## src/rtl/memoria_datos_es.sv

```systemverilog
// Data-side memory map for the processor: 8-bit RAM below IO_BASE plus an I/O bank
// (output port, synchronised input with change detect, prescaled timer, sticky status).
module memoria_datos_es #(
    parameter logic [7:0] IO_BASE   = 8'hF0,
    parameter int         PRESC_DIV = 4
) (
    input  logic       Clk,
    input  logic       Rst,
    input  logic [7:0] Direccion_Datos,
    input  logic [7:0] Salida_Datos,
    input  logic       RW,
    output logic [7:0] Datos_Entrada,
    input  logic [7:0] Puerto_Entrada,
    output logic [7:0] Puerto_Salida,
    output logic       Evento
);

    localparam int            PW   = (PRESC_DIV > 1) ? $clog2(PRESC_DIV) : 1;
    localparam logic [PW-1:0] PMAX = PW'(PRESC_DIV - 1);

    logic [7:0]    r_ram [0:IO_BASE-1];
    logic [7:0]    r_out;
    logic [7:0]    r_s1;
    logic [7:0]    r_s2;
    logic [7:0]    r_s3;
    logic [1:0]    r_stat;
    logic [7:0]    r_tcnt;
    logic [7:0]    r_trld;
    logic [7:0]    r_tctl;
    logic [PW-1:0] r_presc;

    logic       w_is_ram;
    logic [7:0] w_off;
    logic       w_wr_io;
    logic       w_wr_out;
    logic       w_wr_stat;
    logic       w_wr_tcnt;
    logic       w_wr_trld;
    logic       w_wr_tctl;
    logic       w_tick;
    logic       w_ovf;
    logic       w_chg;
    logic [1:0] w_stat_clr;

    assign w_is_ram  = (Direccion_Datos < IO_BASE);
    assign w_off     = Direccion_Datos - IO_BASE;
    assign w_wr_io   = RW && !w_is_ram;
    assign w_wr_out  = w_wr_io && (w_off == 8'd0);
    assign w_wr_stat = w_wr_io && (w_off == 8'd2);
    assign w_wr_tcnt = w_wr_io && (w_off == 8'd3);
    assign w_wr_trld = w_wr_io && (w_off == 8'd4);
    assign w_wr_tctl = w_wr_io && (w_off == 8'd5);

    // A CPU write to TCNT swallows a coincident tick, including its overflow flag.
    assign w_tick     = r_tctl[0] && (r_presc == PMAX);
    assign w_ovf      = w_tick && (r_tcnt == 8'hFF) && !w_wr_tcnt;
    assign w_chg      = (r_s2 != r_s3);
    assign w_stat_clr = w_wr_stat ? Salida_Datos[1:0] : 2'b00;

    always_ff @(posedge Clk) begin
        if (Rst) begin
            r_out   <= 8'h00;
            r_s1    <= 8'h00;
            r_s2    <= 8'h00;
            r_s3    <= 8'h00;
            r_stat  <= 2'b00;
            r_tcnt  <= 8'h00;
            r_trld  <= 8'h00;
            r_tctl  <= 8'h00;
            r_presc <= '0;
        end else begin
            r_s1 <= Puerto_Entrada;
            r_s2 <= r_s1;
            r_s3 <= r_s2;
            if (r_tctl[0]) begin
                r_presc <= (r_presc == PMAX) ? '0 : r_presc + 1'b1;
            end
            // Set events take priority over a same-cycle write-one-to-clear.
            r_stat <= (r_stat & ~w_stat_clr) | {w_ovf, w_chg};
            if (w_wr_tcnt) begin
                r_tcnt <= Salida_Datos;
            end else if (w_tick) begin
                if (r_tcnt == 8'hFF) begin
                    r_tcnt <= r_tctl[1] ? r_trld : 8'h00;
                end else begin
                    r_tcnt <= r_tcnt + 8'd1;
                end
            end
            if (w_wr_out) begin
                r_out <= Salida_Datos;
            end
            if (w_wr_trld) begin
                r_trld <= Salida_Datos;
            end
            if (w_wr_tctl) begin
                r_tctl <= Salida_Datos;
            end
        end
    end

    // RAM has no reset; a write coinciding with reset is still suppressed.
    always_ff @(posedge Clk) begin
        if (RW && w_is_ram && !Rst) begin
            r_ram[Direccion_Datos] <= Salida_Datos;
        end
    end

    always_comb begin
        Datos_Entrada = 8'h00;
        if (w_is_ram) begin
            Datos_Entrada = r_ram[Direccion_Datos];
        end else begin
            case (w_off)
                8'd0:    Datos_Entrada = r_out;
                8'd1:    Datos_Entrada = r_s2;
                8'd2:    Datos_Entrada = {6'b000000, r_stat};
                8'd3:    Datos_Entrada = r_tcnt;
                8'd4:    Datos_Entrada = r_trld;
                8'd5:    Datos_Entrada = r_tctl;
                default: Datos_Entrada = 8'h00;
            endcase
        end
    end

    assign Puerto_Salida = r_out;
    assign Evento        = (r_stat[0] & r_tctl[2]) | (r_stat[1] & r_tctl[3]);

endmodule

```

## config.mk

```make
export PLATFORM = ihp-sg13g2
export DESIGN_NAME = memoria_datos_es
export DESIGN_NICKNAME = d
export VERILOG_FILES = /design/src/rtl/memoria_datos_es.sv
export SDC_FILE = /design/constraint.sdc
export NUM_CORES = 2
export LEC_CHECK = 0
export BUFFER_PORTS_ARGS = -buffer_cell sg13g2_buf_2
export CAP_MARGIN = 40
export CORE_UTILIZATION = 55
export CTS_BUF_LIST = sg13g2_buf_2
export DETAILED_ROUTE_END_ITERATION = 16
export PLACE_DENSITY = 0.74
export SLEW_MARGIN = 20
export SYNTH_ARGS = -nofsm -noshare
export SYNTH_HDL_FRONTEND = slang
export SYNTH_SLANG_ARGS = --single-unit
```

## constraint.sdc

```tcl
create_clock -name Clk -period 2.01 [get_ports Clk]
set_clock_uncertainty 0.15 [all_clocks]
set_input_delay 0.201 -clock Clk [delete_from_list [all_inputs] [get_ports Clk]]
set_output_delay 0.201 -clock Clk [all_outputs]
set_load 0.02 [all_outputs]
```

==> results.yml <==
cells_and_area:
  fin_nets: 10124
  layout-drive-gt1-share: 0.156
  final_util: 0.664
  areaGrowthSynthToFinish_pct: 19.8
power_and_ir_drop:
  vdd_drop_max_uv: 10400
  p_leak_nw: 7890
  p_per_area_mw_per_mm2: 372
min_path:
  hp-start: "r_s1[7]"
  hold_class: "register to register"
global_route:
  antenna_found_initial: 3
  first_global_vias: 66046
  track_usage: 0.139
  overflow: 0
  grt_max_degree: 17
  grt_pass1_wl_um: 557000
timing:
  worst_slew_pin_slew_ps: 637
  period_needed_ps: 3510
  drv_fanout: 2
  rsz0062_at_grt: "true"
  final-setup-viol-count: 14
  slew_headroom: 0.746
  holdWs_ps: 107
  final-hold-violation-count: 0
  fin_ws_ps: -1500
  fin_crit_sh: 1.74
  setup-tns-final_ps: -9590
  max_freq_mhz: 285
  drv_slew: 0
worst_setup_path:
  reg2reg_setup_slack_ps: 310
  critPathMaxFanout: 2
  timing.rr.start: "r_tcnt[0]"
  worst-endpoint-required_ps: 1660
  worstPathArrival_ps: 3160
  startpoint_type: "register"
  cp-end-kind: "output port"
  path_class: "register to output port"
  crit_start: "r_ram[36][1]"
placement:
  numPortBuffers: 43
  post-dp-hpwl_um: 297000
  place_congestion: 0.541
yosys:
  yosys_warnings: 1
  synthMuxAreaShare: 0.313
  syn_avg_cell_area_um2: 26.9
  synth_comb_area_leader: "multiplexers"
  synth_area_leader_cell: "dfrbpq_1"
  synth_seq_cells: 1980
  synth-simple-area-share: 0.0387
  synth.most_common_cell: "mux2_1"
  syn-cell-area_mm2: 0.172
  ys_seq_area_frac: 0.564
  synthXorXnorAreaFrac: 0.00110
  synth_area_leaders: "dfrbpq_1 56%, mux2_1 21%, mux4_1 10%, buf_4 2.3%, buf_8 1.6%"
  synth_compound_area_frac: 0.0223
  synth.top_cell.area_share: 0.564
  synthesis.instances: 6399
  synthTopCellsByCount: "1983 x mux2_1, 1980 x dfrbpq_1, 467 x mux4_1, 284 x nand2_1, 275 x buf_1"
  synth_cell_type_count: 42
  synth-main-ff-cell: "dfrbpq_1"
status:
  violations: "fanout limit, setup timing"
  status: "finished, violations left"
floorplanning:
  fp.dieW_um: 594
  ios: 44
  rows: 147
  nWellTaps: 0
  die-area_mm2: 0.353
  initial_core_util: 0.554
  die_height_um: 594
  core_mm2: 0.310
clocking:
  root_buffer: "buf_2"
  clk_latency_ps: 950
  htreeDepth: 7
  clock_sinks: 1980
  cts_tree: "done"
  clkTransAtPathRegs_ps: 70
  cts_inserted_buffers: 606
  clock_path_buffers: 4
routing:
  drt-initial-drc-count: 3909
  drtPass1Iterations: 7
  dr_wl_metal4_um: 16300
  wl_metal3_um: 174000
  vias_per_cell: 6.04
  vias: 62454
  drcViolationCount: 0
  wl_per_cell_um: 37.8
  metal2_length_um: 199000
  totalWireLength_um: 391000
  final_antenna_net_count: 0
run:
  drv_cap: 0
## final timing paths
path / to / depth (start not counted)
worst max-delay path: Datos_Entrada[1] / 12
worst min-delay path: r_s2[7] / 1
worst max register to register: r_tcnt[1] / 8
worst min register to register: r_s2[7] / 1
## layout by cell type (no fill, tap or decap), types with 12 or more instances in the layout
cell           Yosys  final
buf_8            115    329
o21ai_1          102    102
buf_4            268    225
nor2b_1           39     39
buf_16            18     26
a22oi_1          125    125
nand3_1           73     73
nor4_2             8     12
dfrbpq_2           0     12
dfrbpq_1        1980   1968
nand2_2           22     25
inv_2              1     15
nand4_1           18     18
nand2_1          284    281
nor3_1            22     21
and2_1            53     52
buf_2            121    942
nor2_1           107    107
inv_1              9    193
mux4_1           467    467
dlygate4sd3_1      0     73
nand2b_1         100    100
mux2_1          1983   1979
a21oi_1           93     91
tiehi              1   1980
a221oi_1          45     45
buf_1            275    970
## sequential cells by signal, summed over array words and instances, names as in the netlist
| name | flops |
|---|---|
| r_ram | 1920 |
| Puerto_Salida | 8 |
| r_s1 | 8 |
| r_s2 | 8 |
| r_s3 | 8 |
| r_tcnt | 8 |
| r_tctl | 8 |
| r_trld | 8 |
| r_presc | 2 |
| r_stat | 2 |
## metal layers
| layer | track usage | share of wire |
|---|---|---|
| Metal4 | 0.00792 | 0.042 |
| Metal3 | 0.227 | 0.44 |
| Metal2 | 0.328 | 0.51 |
| Metal5 | 0.00137 | 0.0039 |
## final cells by class
type                            count  area, um2
Clock buffer                      657       5960
Inverter                           11       67.1
Antenna cell                        4       21.8
Multi-Input combinational cell   3610      64600
Fill cell                       13664     104000
Clock inverter                    198       1100
Tie cell                         1980      14400
Sequential cell                  1980      97000
Timing Repair Buffer             1908      23000
## stage by stage
stage          setup slack [ps]  cells  instance area (um2)  power, mW
2_1_floorplan               137   8378               186000       58.6
3_3_place_gp              -1360   9406               198000       60.1
3_5_place_dp              -1310   9408               198000       60.2
4_1_cts                   -1560  10320               206000       76.1
5_1_grt                   -1860  10348               206000       78.4
6_report                  -1500  10348               206000       76.6
## timing repair
| item | CTS | global route |
|---|---|---|
| gates resized for setup | 21 | 14 |
| hold buffers | 57 | 16 |
| pin swaps | 33 | 30 |
| endpoints found under the setup margin | 8 | 9 |
| endpoints found under the hold margin | 1965 | 214 |
| setup buffers | 5 | 9 |
## worst max-delay path: stages, from the launching register on
cell and delay, ps:
dfrbpq_1 200, mux4_1 250, and3_1 130, a22oi_1 210, buf_8 140, a22oi_1 80
o21ai_1 150, buf_2 160, nand4_1 300, buf_4 170, nor4_2 100, o21ai_1 160
buf_2 150
## power breakdown
group          internal, mW  total (mW)  switching [mW]
sequential             54.3        54.7           0.358
clock                  6.71        17.1            10.4
combinational          2.45        4.87            2.43
total                  63.5        76.6            13.2
## logic make-up after synthesis
| family | Yosys count |
|---|---|
| AOI/OAI and AO/OA | 370 |
| buffers and inverters | 808 |
| muxes | 2450 |
| and+or+nand+nor | 777 |
| xor gates and xnor gates | 13 |
| DFF | 1980 |
| other | 1 |
Note: power is estimated with default switching activity, not from simulation.
